## src/rtl/arb_pkg.sv

```systemverilog
// Shared types and helpers for the 8-way round-robin arbiter.
package arb_pkg;

  localparam int ARB_N     = 8;
  localparam int ARB_IDX_W = 3;

  typedef enum logic {ARB_IDLE, ARB_GRANT} arb_state_t;
  typedef logic [ARB_N-1:0]     arb_vec_t;
  typedef logic [ARB_IDX_W-1:0] arb_idx_t;

  // Observation bundle so checkers can bind to FSM state and pointers.
  typedef struct packed {
    arb_state_t state;
    arb_idx_t   ptr;
    arb_idx_t   owner;
  } arb_dbg_t;

  function automatic arb_vec_t arb_onehot(input arb_idx_t idx);
    arb_vec_t v;
    v      = '0;
    v[idx] = 1'b1;
    return v;
  endfunction

endpackage

```

## src/rtl/rr_pick.sv

```systemverilog
// Combinational round-robin search: first set request at or after ptr, wrapping mod 8.
import arb_pkg::*;

module rr_pick (
  input  arb_vec_t req,
  input  arb_idx_t ptr,
  output arb_idx_t pick,
  output logic     any
);

  arb_vec_t rot;
  arb_idx_t off;

  // Rotate so ptr lands on bit 0, take the lowest set bit, then rotate the index back.
  always_comb begin
    rot = arb_vec_t'({req, req} >> ptr);
    off = '0;
    for (int i = ARB_N - 1; i >= 0; i--) begin
      if (rot[i]) off = arb_idx_t'(i);
    end
    pick = ptr + off;
    any  = |req;
  end

endmodule

```

## src/rtl/rr_arbiter_8.sv

```systemverilog
// Registered 8-way round-robin arbiter with hold-until-release grants.
// Optional forced revocation after MAX_HOLD cycles when ARB_TIMEOUT_EN is defined.
import arb_pkg::*;

module rr_arbiter_8 #(
  parameter int N        = 8,
  parameter int MAX_HOLD = 16
) (
  input  logic     clk,
  input  logic     rst,
  input  arb_vec_t req,
  output arb_vec_t grant,
  output logic     grant_valid,
  output logic     timeout,
  output arb_dbg_t dbg
);

  if (N != ARB_N || MAX_HOLD < 2 || MAX_HOLD > 16) begin : g_bad_cfg
    $error("rr_arbiter_8: N must be 8 and MAX_HOLD must be in 2..16");
  end

  arb_state_t state;
  arb_idx_t   ptr;
  arb_idx_t   owner;
  arb_idx_t   pick;
  logic       any;

  rr_pick u_pick (
    .req  (req),
    .ptr  (ptr),
    .pick (pick),
    .any  (any)
  );

`ifdef ARB_TIMEOUT_EN
  localparam logic [3:0] HOLD_LAST = 4'(MAX_HOLD - 1);
  logic [3:0] hold_cnt;
  logic       timeout_q;

  always_ff @(posedge clk) begin
    if (rst) begin
      state       <= ARB_IDLE;
      ptr         <= '0;
      owner       <= '0;
      grant       <= '0;
      grant_valid <= 1'b0;
      hold_cnt    <= '0;
      timeout_q   <= 1'b0;
    end else begin
      timeout_q <= 1'b0;
      case (state)
        ARB_IDLE: begin
          if (any) begin
            state       <= ARB_GRANT;
            owner       <= pick;
            grant       <= arb_onehot(pick);
            grant_valid <= 1'b1;
            hold_cnt    <= '0;
          end
        end
        default: begin
          // A voluntary release takes precedence over a revocation on the same edge.
          if (!req[owner]) begin
            state       <= ARB_IDLE;
            grant       <= '0;
            grant_valid <= 1'b0;
            ptr         <= owner + 3'd1;
          end else if (hold_cnt == HOLD_LAST) begin
            state       <= ARB_IDLE;
            grant       <= '0;
            grant_valid <= 1'b0;
            ptr         <= owner + 3'd1;
            timeout_q   <= 1'b1;
          end else begin
            hold_cnt <= hold_cnt + 4'd1;
          end
        end
      endcase
    end
  end

  assign timeout = timeout_q;
`else
  always_ff @(posedge clk) begin
    if (rst) begin
      state       <= ARB_IDLE;
      ptr         <= '0;
      owner       <= '0;
      grant       <= '0;
      grant_valid <= 1'b0;
    end else begin
      case (state)
        ARB_IDLE: begin
          if (any) begin
            state       <= ARB_GRANT;
            owner       <= pick;
            grant       <= arb_onehot(pick);
            grant_valid <= 1'b1;
          end
        end
        default: begin
          // Other request bits are ignored while a grant is held.
          if (!req[owner]) begin
            state       <= ARB_IDLE;
            grant       <= '0;
            grant_valid <= 1'b0;
            ptr         <= owner + 3'd1;
          end
        end
      endcase
    end
  end

  assign timeout = 1'b0;
`endif

  assign dbg.state = state;
  assign dbg.ptr   = ptr;
  assign dbg.owner = owner;

endmodule

```

## config.mk

```make
export PLATFORM = asap7
export DESIGN_NAME = rr_arbiter_8
export DESIGN_NICKNAME = d
export VERILOG_FILES = /design/src/rtl/arb_pkg.sv /design/src/rtl/rr_pick.sv /design/src/rtl/rr_arbiter_8.sv
export SDC_FILE = /design/constraint.sdc
export NUM_CORES = 1
export LEC_CHECK = 0
export ABC_AREA = 1
export BUFFER_PORTS_ARGS = -buffer_cell BUFx2_ASAP7_75t_R
export CORE_MARGIN = 2.5
export CORE_UTILIZATION = 53
export CORNER = WC
export CTS_CLUSTER_DIAMETER = 40
export DETAILED_ROUTE_END_ITERATION = 12
export MAX_ROUTING_LAYER = M5
export PLACE_DENSITY_LB_ADDON = 0.08
export SLEW_MARGIN = 10
export SYNTH_ARGS = -nofsm -noshare
export SYNTH_HDL_FRONTEND = slang
export SYNTH_HIERARCHICAL = 1
export SYNTH_MINIMUM_KEEP_SIZE = 0
export SYNTH_SLANG_ARGS = --single-unit
```

## constraint.sdc

```tcl
# times in ps, capacitances in fF
create_clock -name clk -period 700 [get_ports clk]
set_input_delay 140 -clock clk [delete_from_list [all_inputs] [get_ports clk]]
set_output_delay 140 -clock clk [all_outputs]
set_load 2 [all_outputs]
```

---- Word level (Yosys, flattened, before mapping) ----
Cells that the tools add are included.
word-level totals
  word-level logic and storage cells ...... 41
  register bits after elaboration ......... 16
cells by class
  equality and inequality tests ........... 1
  reduce and logical (&&, ||, !) cells .... 6
  magnitude comparators ................... 3
  bitwise logic cells ..................... 2
  shift operators ......................... 1
  multiplexer cells ....................... 21
  add/subtract/negate cells ............... 2
operators with widths
  operator                                                           count
  two-way mux 3 bit                                                  8
  two-way mux 8 bit                                                  3
  >> shifter 16 x 3 -> 8 bit                                         1
  less-than comparator 3 x 4 -> 1 bit, second input constant         2
  two-way mux 1 bit                                                  8
  OR reduction 8 bit                                                 1
  AND reduction 2 bit                                                3
  adder 3 x 1 -> 3 bit, second input constant                        1
  adder 3 bit                                                        1
  binary-select mux 1 bit (select 3 bit)                             1
  demux 1 bit (select 3 bit)                                         1
  greater-or-equal comparator 3 x 1 -> 1 bit, second input constant  1
  inequality test 2 bit, second input constant                       1
  inverter 1 bit                                                     2
  nonzero test 2 bit                                                 1
  logical AND 1 bit                                                  1

---- Longest topological paths before layout ----
Gate-level depths: netlist of run 1.
  depth in word-level cells ............... 16
  mapped depth ............................ 18
  gate-level depth less buffers ........... 17

---- Hierarchy ----
The synthesis of run 1 kept the hierarchy.
by module, submodules not included
  module        area each (um^2)  cells each  times used
  rr_arbiter_8  14.449            115         1
  rr_pick       13.370            127         1

---- Worst setup path before layout of run 1 ----
OpenSTA, ideal clock, no wires.
  kind .................................... flip-flop to flip-flop
  from .................................... reg ptr[1]
  to ...................................... reg grant[4]
  setup slack ............................. -26.6 ps
  arrival ................................. 696.6 ps
  library setup time ...................... 30.0 ps
  stages on the path, launching flop included .. 18
  path through ............................ DFFHQNx1 -> INVx1 -> INVx2 -> BUFx4f -> AOI21x1 -> OA21x2 -> NOR2x1 -> INVx1 -> AOI21x1 -> OAI21x1 -> AND3x1 -> FAx1 -> XOR2x2 -> XOR2x1 -> INVx1 -> OR3x1 -> AND2x2 -> NOR2x2
on the way
  longest elaborated chain between the ends .. 16
  elaborated cells between the ends (all ways) .. 17
ends and longest elaborated chain
  what                                                                                                                     RTL line             source
  from (decl)                                                                                                              rr_arbiter_8.sv:23   arb_idx_t ptr;
  from (signal assigned)                                                                                                   rr_arbiter_8.sv:107  ptr <= owner + 3'd1;
  >> shifter 16 x 3 -> 8 bit                                                                                               rr_pick.sv:16        rot = arb_vec_t'({req, req} >> ptr);
  two-way mux 3 bit (8 in a row)                                                                                           rr_pick.sv:19        if (rot[i]) off = arb_idx_t'(i);
  adder 3 bit *                                                                                                            rr_pick.sv:21        pick = ptr + off;
  net pick[2]                                                                                                              rr_arbiter_8.sv:25   arb_idx_t pick;
  less-than comparator 3 x 4 -> 1 bit (implied by the code) or greater-or-equal comparator 3 x 1 -> 1 bit (tied branches)  arb_pkg.sv:21        v[idx] = 1'b1;
  logical AND 1 bit (implied by the code)                                                                                  arb_pkg.sv:21
  two-way mux 1 bit (implied by the code)                                                                                  arb_pkg.sv:21
  demux 1 bit (select 3 bit) *                                                                                             arb_pkg.sv:21
  two-way mux 8 bit *                                                                                                      rr_arbiter_8.sv:94   if (any) begin
  two-way mux 8 bit *                                                                                                      rr_arbiter_8.sv:92   case (state)
  to (signal assigned)                                                                                                     rr_arbiter_8.sv:97   grant <= arb_onehot(pick);
  to (decl)                                                                                                                rr_arbiter_8.sv:12   output arb_vec_t grant,
Mark *: on every way through the listed nets, which the timed path passes. The rest lies on a longest branch. The select of a mux whose other input is x is not followed.
A chain may end at the register's enable or synchronous reset.

---- Worst setup path in the final report of run 1 ----
  from .................................... reg ptr[0]
  to ...................................... reg grant[3]
The elaborated chain is that of the path after synthesis.

==> out/qor.yml, run 1 <==
floorplan:
  die_width_microns: 12.2
  i_o_pin_total: 27
  design.die.area_sq_um: 150
  die_ht_microns: 12.2
  floorplan.initialDensity_pct: 55.2
  core_area_sq_um: 50.4
  core.rowCount: 26
timing:
  fin_hold_ws_ps: 83.1
  worst_slew_margin_rel_pct: 27.4
  period_minus_slack_ps: 684
  rsz0062_at_grt: "yes"
  finalHoldViolCount: 0
  drv_slew: 0
  timing.clock.skew_ps: 7.15
  final-setup-viol-count: 0
  portion_of_the_clock_cycle_consumed_by_the_worst_path_in_the_final_layout_pct: 97.8
  worst_slew_pin_slew_ps: 232
  achievable-frequency_ghz: 1.46
critical_path:
  top_delay_family_on_crit_path: "simple AND/OR/NAND/NOR gates"
  crit_reg_reg_endpoint: "grant[3]$_SDFFE_PP0P_"
  critical_path_buf_inv_count: 5
  r2r_cells: 18
  critical_path.endpoint_type: "register"
  crit_chain: "INVx2 > BUFx12f > BUFx12f > NAND2x2 > AOI21x1 > OA21x2 > NOR2x1 > INVx1 > AOI21x1 > OAI21x1 > AND3x2 > FAx1 > XOR2x2 > XOR2x1 > BUFx3 > OR3x1 > AND2x4 > NOR2x2"
  critical_path.max_fanout: 12
  worstPathArrival_ps: 727
  crit_required_ps: 743
  element_type_at_the_critical_path_start: "register"
  timing_worst_setup_path_type: "register to register"
  reg2reg_slack_ps: 16
  cp_slowest_stage_delay_ps: 96
  cp_slowest_cell: "DFFHQNx1_ASAP7_75t_R"
  worst_r2r_startpoint: "ptr[0]$_SDFFE_PP0P_"
  worstSetupStartpoint: "ptr[0]$_SDFFE_PP0P_"
clocking:
  tritoncts: "built"
  cts.sinks: 16
  cts_max_level: 1
  cts_root_buffer: "BUFx2_ASAP7_75t_R"
  numCtsBuffers: 3
  max-clock-path-buffers: 2
  clk_pin_slew_worst_paths_ps: 48
  worstSkewPairLatency_ps: 66
hold_path:
  worst_hold_path_type: "input pin to register"
  hold_end: "ptr[2]$_SDFFE_PP0P_"
  min_from: "rst"
  whs_path_depth: 2
synthesis:
  synth_top_cell_by_area: "DFFHQNx1_ASAP7_75t_R"
  synth.net_count: 253
  post_synth_and_or_nand_nor_area_fraction_pct: 35.1
  netlist_area_sq_um: 27.8
  synth_compound_area_share_pct: 31.7
  ys_dominant_reg_cell: "DFFHQNx1_ASAP7_75t_R"
  synth_xor_area_share_pct: 2.36
  proportion_of_synthesized_chip_area_in_sequential_cells_pct: 16.8
  yosys_warnings: 33
  postSynthRegisterBits: 16
  asyncSetResetFlopFracSynth_pct: 0
  yosys.area.top_type_share_pct: 16.8
  yosys.area_share.adder_pct: 0.734
  avgSynthCellArea_sq_um: 0.115
  synth_top_cells_by_count: "OAI21x1_ASAP7_75t_R (38), INVx1_ASAP7_75t_R (30), NAND2x1_ASAP7_75t_R (29)"
  count_of_mapped_cells_out_of_synthesis: 242
  dominant_combinational_cell_family_by_area_after_synthesis: "simple AND/OR/NAND/NOR gates"
  netlist-cell-type-count: 35
  most_used_standard_cell_by_instance_count_after_synthesis: "OAI21x1_ASAP7_75t_R"
  synth_top_cells_by_area: "DFFHQNx1_ASAP7_75t_R (17%), OAI21x1_ASAP7_75t_R (16%), AOI21x1_ASAP7_75t_R (10%)"
power:
  power_density_nw_per_um2: 8400
  leakage_nw: 383
  seq_power_share_pct: 16.4
  netSwitchingFraction_pct: 49.7
  power.ir.vdd_worst_mv: 1.88
  netSwitchingPower_mw: 0.134
  cellInternalPower_mw: 0.135
  comb_power_share_pct: 79.0
  clock_power_share_pct: 4.6
drt:
  routedLengthm2_microns: 197
  drt_iter0_drc: 43
  remaining_routing_drc_violations: 0
  ant_nets: 0
  route.vias.total: 1947
  drtPass1Iterations: 2
  wl_per_cell_microns: 1.53
  vias_per_cell: 5.88
  m3_length_microns: 261
  postRouteWirelength_microns: 505
  m4_length_microns: 35
cells_and_area:
  drive_gt1_share_pct: 41.6
  antenna_cells_inserted: 0
  layout.filler_cells: 309
  layout.nets: 291
  area_growth_pct: 15.5
  finalInstanceArea_sq_um: 32.1
  final_core_area_utilization_pct: 63.7
grt:
  use_m3_pct: 9.11
  m4_track_usage_gr_pct: 1.36
  grt_start_max_net_pins: 17
  grt_util_m2_pct: 8.87
  grt_pass1_vias: 1893
  grt.overflow.total: 0
  grt_first_pass_wirelength_microns: 852
  grt_most_used_layer: "M3"
  grt_util_all_layers_pct: 5.54
run:
  maxCapViolCount: 0
place:
  post_dp_cell_area_sq_um: 30.9
  routabilityCongestion: 0.557
  dp_hpwl_microns: 439
  buffer_ports.inserted: 25
status:
  outcome: "finished, final reports clean"
kinds of logic (layout without fill, tap and decap cells):
family                     after synthesis  after routing
other                                    1              1
buffers and inverters                   49             86
DFF                                     16             16
and+or+nand+nor                         94             94
xor gates and xnor gates                 4              4
AOI/OAI and AO/OA                       77             77
adders and majority gates                1              1
per-stage QoR:
step                      std cells  setup WS, ps  TNS [ps]  total power [mW]
after floorplan                 242        0.0327         0             0.226
after global placement          322          3.40         0             0.251
after detailed placement        322         -1.68     -5.04             0.252
after CTS                       327          5.01         0             0.265
after global routing            331         -6.35     -16.9             0.284
final                           331          15.6         0             0.270
power groups by stage:
stage / clock network [mW] / logic (mW) / registers, mW
floorplan: 0 / 0.186 / 0.0407
global placement: 0 / 0.206 / 0.0454
detailed placement: 0 / 0.207 / 0.0454
CTS: 0.0124 / 0.208 / 0.0443
global route: 0.0133 / 0.226 / 0.0447
finish: 0.0124 / 0.213 / 0.0443
how the worst max path moves through the flow:
stage | end | slack, ps | cells after the start
3_5_place_dp | grant[1]$_SDFFE_PP0P_ | -2 | 17
4_1_cts | grant[7]$_SDFFE_PP0P_ | 5 | 18
5_1_grt | grant[3]$_SDFFE_PP0P_ | -6 | 18
2_1_floorplan | grant[4]$_SDFFE_PP0P_ | 0.03 | 18
6_report | grant[3]$_SDFFE_PP0P_ | 16 | 18
3_3_place_gp | grant[0]$_SDFFE_PP0P_ | 3 | 17
timing repair:
| action | in CTS | in global routing |
|---|---|---|
| hold buffers | 0 | 0 |
| setup endpoints to repair | 5 | 8 |
| pin swaps | 0 | 2 |
| setup buffers | 1 | 4 |
| resized for setup | 0 | 9 |
worst register-to-register path: stages (launching register included):
cell	delay, ps
DFFHQNx1_ASAP7_75t_R	96
INVx2_ASAP7_75t_R	34
BUFx12f_ASAP7_75t_R	39
BUFx12f_ASAP7_75t_R	30
NAND2x2_ASAP7_75t_R	14
AOI21x1_ASAP7_75t_R	27
OA21x2_ASAP7_75t_R	42
NOR2x1_ASAP7_75t_R	17
INVx1_ASAP7_75t_R	19
AOI21x1_ASAP7_75t_R	16
OAI21x1_ASAP7_75t_R	22
AND3x2_ASAP7_75t_R	49
FAx1_ASAP7_75t_R	32
XOR2x2_ASAP7_75t_R	49
XOR2x1_ASAP7_75t_R	42
BUFx3_ASAP7_75t_R	36
OR3x1_ASAP7_75t_R	48
AND2x4_ASAP7_75t_R	33
NOR2x2_ASAP7_75t_R	15
flip-flops by register name, summed over array words and instances (netlist names):
| register | flops |
|---|---|
| state | 1 |
| ptr | 3 |
| owner | 3 |
| grant | 8 |
| grant_valid | 1 |
cell type report:
class | count | area, sq um | area share [%]
clock buffers | 4 | 0.335 | 1.04
multi-input cells | 176 | 19.6 | 60.9
tie cells | 1 | 0.0437 | 0.136
inverters | 38 | 2.07 | 6.44
repair buffers | 44 | 3.94 | 12.3
flip-flops and latches | 16 | 4.67 | 14.5
well taps | 52 | 1.52 | 4.72
layer usage:
metal	up-vias	part of all wire [%]
M7	-	0
M6	0	0
M5	0	2.2
M4	11	6.9
M3	47	52
M2	1048	39
M1	841	-
cell usage in the layout (no fill, tap or decap):
master and count:
AND2x2_ASAP7_75t_R 14, AND2x4_ASAP7_75t_R 3, AND3x1_ASAP7_75t_R 1, AND3x2_ASAP7_75t_R 1, AO21x1_ASAP7_75t_R 1, AO21x2_ASAP7_75t_R 1, AOI211x1_ASAP7_75t_R 1, AOI21x1_ASAP7_75t_R 24
BUFx12f_ASAP7_75t_R 2, BUFx2_ASAP7_75t_R 39, BUFx3_ASAP7_75t_R 1, BUFx4f_ASAP7_75t_R 1, BUFx5_ASAP7_75t_R 1, BUFx6f_ASAP7_75t_R 4, DFFHQNx1_ASAP7_75t_R 16, FAx1_ASAP7_75t_R 1
INVx1_ASAP7_75t_R 27, INVx11_ASAP7_75t_R 1, INVx2_ASAP7_75t_R 7, INVx3_ASAP7_75t_R 2, INVx8_ASAP7_75t_R 1, NAND2x1_ASAP7_75t_R 27, NAND2x2_ASAP7_75t_R 8, NAND3x1_ASAP7_75t_R 2
NOR2x1_ASAP7_75t_R 12, NOR2x2_ASAP7_75t_R 14, OA21x2_ASAP7_75t_R 12, OAI21x1_ASAP7_75t_R 38, OR2x2_ASAP7_75t_R 1, OR3x1_ASAP7_75t_R 9, OR4x1_ASAP7_75t_R 1, OR5x1_ASAP7_75t_R 1
TIELOx1_ASAP7_75t_R 1, XOR2x1_ASAP7_75t_R 1, XOR2x2_ASAP7_75t_R 3
(Power assumes the default switching activity.)
==> run 2, diff against run 1 <==
CTS_BUF_LIST = BUFx16f_ASAP7_75t_R   (was unset)
==> run 2 against run 1 <==
Sequential power is 1% higher. Sequential share of layout area fell by 0.079 points. Highest routed layer unchanged. Setup slack better by 7.8 ps. Clock-buffer cell count decreased by 1. Combinational power shrank 2%. Fmax is 1.2% higher.
==> out/qor.yml, run 2 (synthesized netlist as in run 1, its figures left out) <==
status:
  outcome: "finished, final reports clean"
clocking:
  numCtsBuffers: 3
  cts_root_buffer: "BUFx16f_ASAP7_75t_R"
  cts_max_level: 1
  max-clock-path-buffers: 2
  tritoncts: "built"
  ctsHoldBuffers: 0
  clk_pin_slew_worst_paths_ps: 14
  cts.sinks: 16
  worstSkewPairLatency_ps: 50
critical_path:
  critical-path-top-cell-by-count: "AND2x2_ASAP7_75t_R"
  timing_worst_setup_path_type: "register to register"
  worstSetupStartpoint: "ptr[0]$_SDFFE_PP0P_"
  cp_slowest_cell: "DFFHQNx1_ASAP7_75t_R"
  critical_path.max_fanout: 9
  timing.critical_path.to: "grant[7]$_SDFFE_PP0P_"
  worst_r2r_startpoint: "ptr[0]$_SDFFE_PP0P_"
  crit_reg_reg_endpoint: "grant[7]$_SDFFE_PP0P_"
  reg2reg_slack_ps: 23
  cp_slowest_stage_delay_ps: 85
  element_type_at_the_critical_path_start: "register"
  r2r_cells: 18
  worstPathArrival_ps: 704
  crit_required_ps: 728
  crit_chain: "INVx2 > BUFx4f > INVx8 > NAND2x1 > NAND2x1 > AND2x2 > OAI21x1 > AND2x2 > AOI21x1 > OAI21x1 > AND3x2 > FAx1 > XOR2x2 > XOR2x1 > INVx1 > OR3x1 > AND2x2 > NOR2x2"
  critical_path.endpoint_type: "register"
power:
  power_density_nw_per_um2: 8830
  power.ir.vdd_worst_mv: 2.36
  leakage_nw: 385
place:
  routabilityCongestion: 0.557
  buffer_ports.inserted: 25
  dp_hpwl_microns: 439
  post_dp_cell_area_sq_um: 30.9
  dp.cells: 322
hold_path:
  worst_hold_path_type: "register to register"
cells_and_area:
  final_core_area_utilization_pct: 64.1
  final_common_cell: "OAI21x1_ASAP7_75t_R"
  final_cell_mix: "OAI21x1_ASAP7_75t_R (38), BUFx2_ASAP7_75t_R (34), INVx1_ASAP7_75t_R (28), NAND2x1_ASAP7_75t_R (28), AOI21x1_ASAP7_75t_R (24)"
  largest_register: "grant"
  instances_no_fill: 328
  area_growth_pct: 16.1
  layout.nets: 288
  finalInstanceArea_sq_um: 32.3
  antenna_cells_inserted: 0
  largest_register_ffs: 8
  top_regs: "grant (8), owner (3), ptr (3)"
  drive_gt1_share_pct: 40.2
grt:
  grt_first_pass_wirelength_microns: 848
  grt.overflow.total: 0
  grt_pass1_vias: 1894
  grt_start_max_net_pins: 17
  grt_util_all_layers_pct: 5.50
floorplan:
  core.rowCount: 26
  floorplan.initialDensity_pct: 55.2
  design.die.area_sq_um: 150
  die_ht_microns: 12.2
  i_o_pin_total: 27
  die_width_microns: 12.2
  core_area_sq_um: 50.4
drt:
  drtPass1Iterations: 2
  vias_per_cell: 5.87
  ant_nets: 0
  wl_per_cell_microns: 1.52
  postRouteWirelength_microns: 500
  drt_iter0_drc: 36
  route.vias.total: 1926
  remaining_routing_drc_violations: 0
timing:
  worst_slew_margin_rel_pct: 28.0
  final-setup-viol-count: 0
  fin_hold_ws_ps: 84.2
  drv_slew: 0
  portion_of_the_clock_cycle_consumed_by_the_worst_path_in_the_final_layout_pct: 96.6
  rsz0062_at_grt: "yes"
  worst_slew_pin_slew_ps: 231
  period_minus_slack_ps: 677
  achievable-frequency_ghz: 1.48
  finalHoldViolCount: 0
  timing.clock.skew_ps: 2.24
run:
  maxCapViolCount: 0
[run 2: cell count changes in the layout (fill, tap and decap cells not counted)]
cell	previous run	this run
INVx1_ASAP7_75t_R	27	28
BUFx2_ASAP7_75t_R	39	34
NAND2x2_ASAP7_75t_R	8	7
NAND2x1_ASAP7_75t_R	27	28
BUFx16f_ASAP7_75t_R	0	3
BUFx12f_ASAP7_75t_R	2	1
BUFx6f_ASAP7_75t_R	4	3
[run 2: per-layer routing]
layer / vias to the layer above / routed length, microns / track usage (%)
M7: - / 0 / -
M6: 0 / 0 / -
M5: 0 / 12 / 1.09
M4: 11 / 36 / 1.36
M3: 54 / 255 / 9.07
M2: 1026 / 196 / 8.78
M1: 835 / - / -
[run 2: cell type report]
class,count,area (sq um)
Clock buffer,3,0.962
Clock inverter,1,0.0583
Fill cell,300,18.1
Inverter,38,2.06
Multi-Input combinational cell,176,19.5
Sequential cell,16,4.67
Tap cell,52,1.52
Tie cell,1,0.0437
Timing Repair Buffer,41,3.50
[run 2: worst min-delay path by stage]
stage / from / to / slack [ps] / cells past startpoint
after floorplan: ptr[0]$_SDFFE_PP0P_ / ptr[0]$_SDFFE_PP0P_ / 81 / 1
after global placement: ptr[1]$_SDFFE_PP0P_ / ptr[1]$_SDFFE_PP0P_ / 84 / 1
after detailed placement: ptr[0]$_SDFFE_PP0P_ / ptr[0]$_SDFFE_PP0P_ / 84 / 1
after CTS: ptr[1]$_SDFFE_PP0P_ / ptr[1]$_SDFFE_PP0P_ / 84 / 1
after global routing: ptr[1]$_SDFFE_PP0P_ / ptr[1]$_SDFFE_PP0P_ / 85 / 1
final: ptr[1]$_SDFFE_PP0P_ / ptr[1]$_SDFFE_PP0P_ / 84 / 1
[run 2: worst max-delay path, delay by kind of cell (launching register included)]
family                     cells  cell delay, ps
and+or+nand+nor                8             264
buffers and inverters          4             116
xor gates and xnor gates       2              96
DFF                            1              85
AOI/OAI and AO/OA              3              58
adders and majority gates      1              32
[run 2: timing repair]
action / CTS / global route
endpoints found under the setup margin: 0 / 8
resized for setup: 0 / 5
hold endpoints to repair: 0 / 0
setup buffers: 0 / 2
[run 2: report_power, final]
group	total [mW]	internal, mW	switching, mW	leakage (nW)
clock	0.0323	0.0234	0.00884	21.9
sequential	0.0448	0.0365	0.00829	44.1
combinational	0.208	0.0902	0.118	319
total	0.285	0.150	0.135	385
[run 2: per-stage QoR]
stage / setup TNS [ps] / worst slack (ps) / power, mW
after CTS: 0 / 9.84 / 0.285
final: 0 / 23.5 / 0.285
after floorplan: 0 / 0.0327 / 0.226
after detailed placement: -5.04 / -1.68 / 0.252
after global placement: 0 / 3.40 / 0.251
after global routing: -1.38 / -1.38 / 0.299
==> run 3, diff against run 2 <==
CORE_UTILIZATION = 59   (was 53)
clock period = 693 ps   (was 700 ps; I/O delays follow)
==> run 3 against run 2 <==
Register-to-register slack got worse by 7 ps. Sequential cell count did not move. Design area rose by 4.6%. Via count rose by 4.9%. Die area fell by 6.1%. Clock-buffer cell count did not move. Critical path type unchanged. Largest cell class unchanged. Largest power group unchanged.
==> out/qor.yml, run 3 (synthesized netlist as in run 1, its figures left out) <==
status:
  outcome: "finished, final reports clean"
timing:
  period_minus_slack_ps: 677
  achievable-frequency_ghz: 1.48
  drv_slew: 0
  worst_slew_margin_rel_pct: 27.6
  final-setup-viol-count: 0
  portion_of_the_clock_cycle_consumed_by_the_worst_path_in_the_final_layout_pct: 97.6
  rsz0062_at_grt: "yes"
  fin_hold_ws_ps: 84.7
  worst_slew_pin_slew_ps: 232
  timing.clock.skew_ps: 1.68
  finalHoldViolCount: 0
power:
  post-layout-total-power_mw: 0.305
  power_density_nw_per_um2: 9020
  netSwitchingFraction_pct: 47.0
  leakage_nw: 411
  comb_power_share_pct: 74.5
  netSwitchingPower_mw: 0.143
  cellInternalPower_mw: 0.161
  clock_power_share_pct: 10.6
  power.ir.vdd_worst_mv: 2.00
  seq_power_share_pct: 14.9
cells_and_area:
  layout.nets: 304
  top_regs: "grant (8), owner (3), ptr (3)"
  final_common_cell: "BUFx2_ASAP7_75t_R"
  final_cell_mix: "BUFx2_ASAP7_75t_R (49), OAI21x1_ASAP7_75t_R (38), INVx1_ASAP7_75t_R (26)"
  antenna_cells_inserted: 0
  area_growth_pct: 21.5
  largest_register_ffs: 8
  drive_gt1_share_pct: 46.2
  largest_register: "grant"
grt:
  grt_pass1_vias: 1845
  grt_first_pass_wirelength_microns: 848
  grt_util_all_layers_pct: 6.00
  grt.overflow.total: 0
  grt_start_max_net_pins: 17
drt:
  remaining_routing_drc_violations: 0
  vias_per_cell: 5.94
  drtPass1Iterations: 3
  routedLengthm2_microns: 206
  route.vias.total: 2020
  wl_per_cell_microns: 1.59
  m3_length_microns: 282
  ant_nets: 0
  m4_length_microns: 38
  drt_iter0_drc: 54
  postRouteWirelength_microns: 540
run:
  maxCapViolCount: 0
critical_path:
  element_type_at_the_critical_path_start: "register"
  crit_reg_reg_endpoint: "grant[2]$_SDFFE_PP0P_"
  worstPathArrival_ps: 704
  crit_required_ps: 721
  timing.critical_path.to: "grant[2]$_SDFFE_PP0P_"
  worstSetupStartpoint: "ptr[0]$_SDFFE_PP0P_"
  timing_worst_setup_path_type: "register to register"
  critical_path.max_fanout: 9
  r2r_cells: 18
  worst_r2r_startpoint: "ptr[0]$_SDFFE_PP0P_"
  reg2reg_slack_ps: 16
  critical_path.endpoint_type: "register"
place:
  routabilityCongestion: 0.581
  dp_hpwl_microns: 437
  buffer_ports.inserted: 25
clocking:
  max-clock-path-buffers: 2
  cts.sinks: 16
  cts_root_buffer: "BUFx16f_ASAP7_75t_R"
  ctsHoldBuffers: 0
  clk_pin_slew_worst_paths_ps: 13
  tritoncts: "built"
  numCtsBuffers: 3
  cts_max_level: 1
  worstSkewPairLatency_ps: 49
floorplan:
  core_area_sq_um: 44.1
  design.die.area_sq_um: 141
  die_ht_microns: 11.9
  i_o_pin_total: 27
  floorplan.initialDensity_pct: 63.1
  die_width_microns: 11.9
  core.rowCount: 24
hold_path:
  worst_hold_path_type: "register to register"
-- run 3: worst max-delay path, stage by stage (launching register included) --
cell	delay [ps]
DFFHQNx1_ASAP7_75t_R	89
INVx2_ASAP7_75t_R	32
BUFx12f_ASAP7_75t_R	38
INVx11_ASAP7_75t_R	17
NAND2x1_ASAP7_75t_R	21
AOI21x1_ASAP7_75t_R	28
OA21x2_ASAP7_75t_R	44
NOR2x1_ASAP7_75t_R	21
INVx1_ASAP7_75t_R	19
AOI21x1_ASAP7_75t_R	16
OAI21x1_ASAP7_75t_R	22
AND3x2_ASAP7_75t_R	49
FAx1_ASAP7_75t_R	31
XOR2x2_ASAP7_75t_R	50
XOR2x1_ASAP7_75t_R	43
BUFx6f_ASAP7_75t_R	33
OR3x1_ASAP7_75t_R	47
AND2x4_ASAP7_75t_R	33
NOR2x2_ASAP7_75t_R	15
-- run 3: area by class of cell --
type | count | area [sq um]
Clock buffer | 3 | 0.962
Sequential cell | 16 | 4.67
Clock inverter | 1 | 0.0583
Multi-Input combinational cell | 176 | 19.9
Tie cell | 1 | 0.0437
Tap cell | 48 | 1.40
Fill cell | 247 | 10.3
Timing Repair Buffer | 57 | 4.71
Inverter | 38 | 2.11
-- run 3: timing repair --
item	in CTS	in global routing
setup buffers	0	9
resized for setup	1	14
pin swaps	0	2
setup endpoints to repair	4	8
hold endpoints to repair	0	0
gates cloned	0	1
-- run 3: worst min-delay path by stage --
stage	start	endpoint	slack, ps	cells past startpoint
3_3_place_gp	ptr[1]$_SDFFE_PP0P_	ptr[1]$_SDFFE_PP0P_	84	1
5_1_grt	ptr[1]$_SDFFE_PP0P_	ptr[1]$_SDFFE_PP0P_	87	1
2_1_floorplan	ptr[0]$_SDFFE_PP0P_	ptr[0]$_SDFFE_PP0P_	81	1
6_report	ptr[1]$_SDFFE_PP0P_	ptr[1]$_SDFFE_PP0P_	85	1
4_1_cts	ptr[1]$_SDFFE_PP0P_	ptr[1]$_SDFFE_PP0P_	85	1
3_5_place_dp	ptr[1]$_SDFFE_PP0P_	ptr[1]$_SDFFE_PP0P_	84	1
-- run 3: power by group through the flow --
stage          clock [mW]  sequential (mW)  combinational, mW
6_report           0.0324           0.0453              0.227
5_1_grt            0.0333           0.0459              0.238
3_3_place_gp            0           0.0457              0.213
2_1_floorplan           0           0.0411              0.188
3_5_place_dp            0           0.0458              0.214
4_1_cts            0.0327           0.0454              0.216
-- run 3: through the flow --
step	cell area (sq um)	utilization [%]	setup slack, ps	cells	TNS, ps
floorplan	27.9	-	1.34	242	0
global placement	31.4	71.2	0.934	326	0
detailed placement	31.4	71.2	-5.12	326	-17.5
CTS	32.5	73.8	3.62	330	0
global route	33.8	76.7	-3.36	340	-16.8
finish	33.8	76.7	16.4	340	0
-- run 3: metal layers --
layer / GRT usage, % / vias up / share of wire [%]
M6: - / 0 / 0
M5: 1.48 / 0 / 2.4
M3: 9.69 / 52 / 52
M2: 9.61 / 1086 / 38
M4: 1.36 / 15 / 7.0
M7: - / - / 0
M1: - / 867 / -
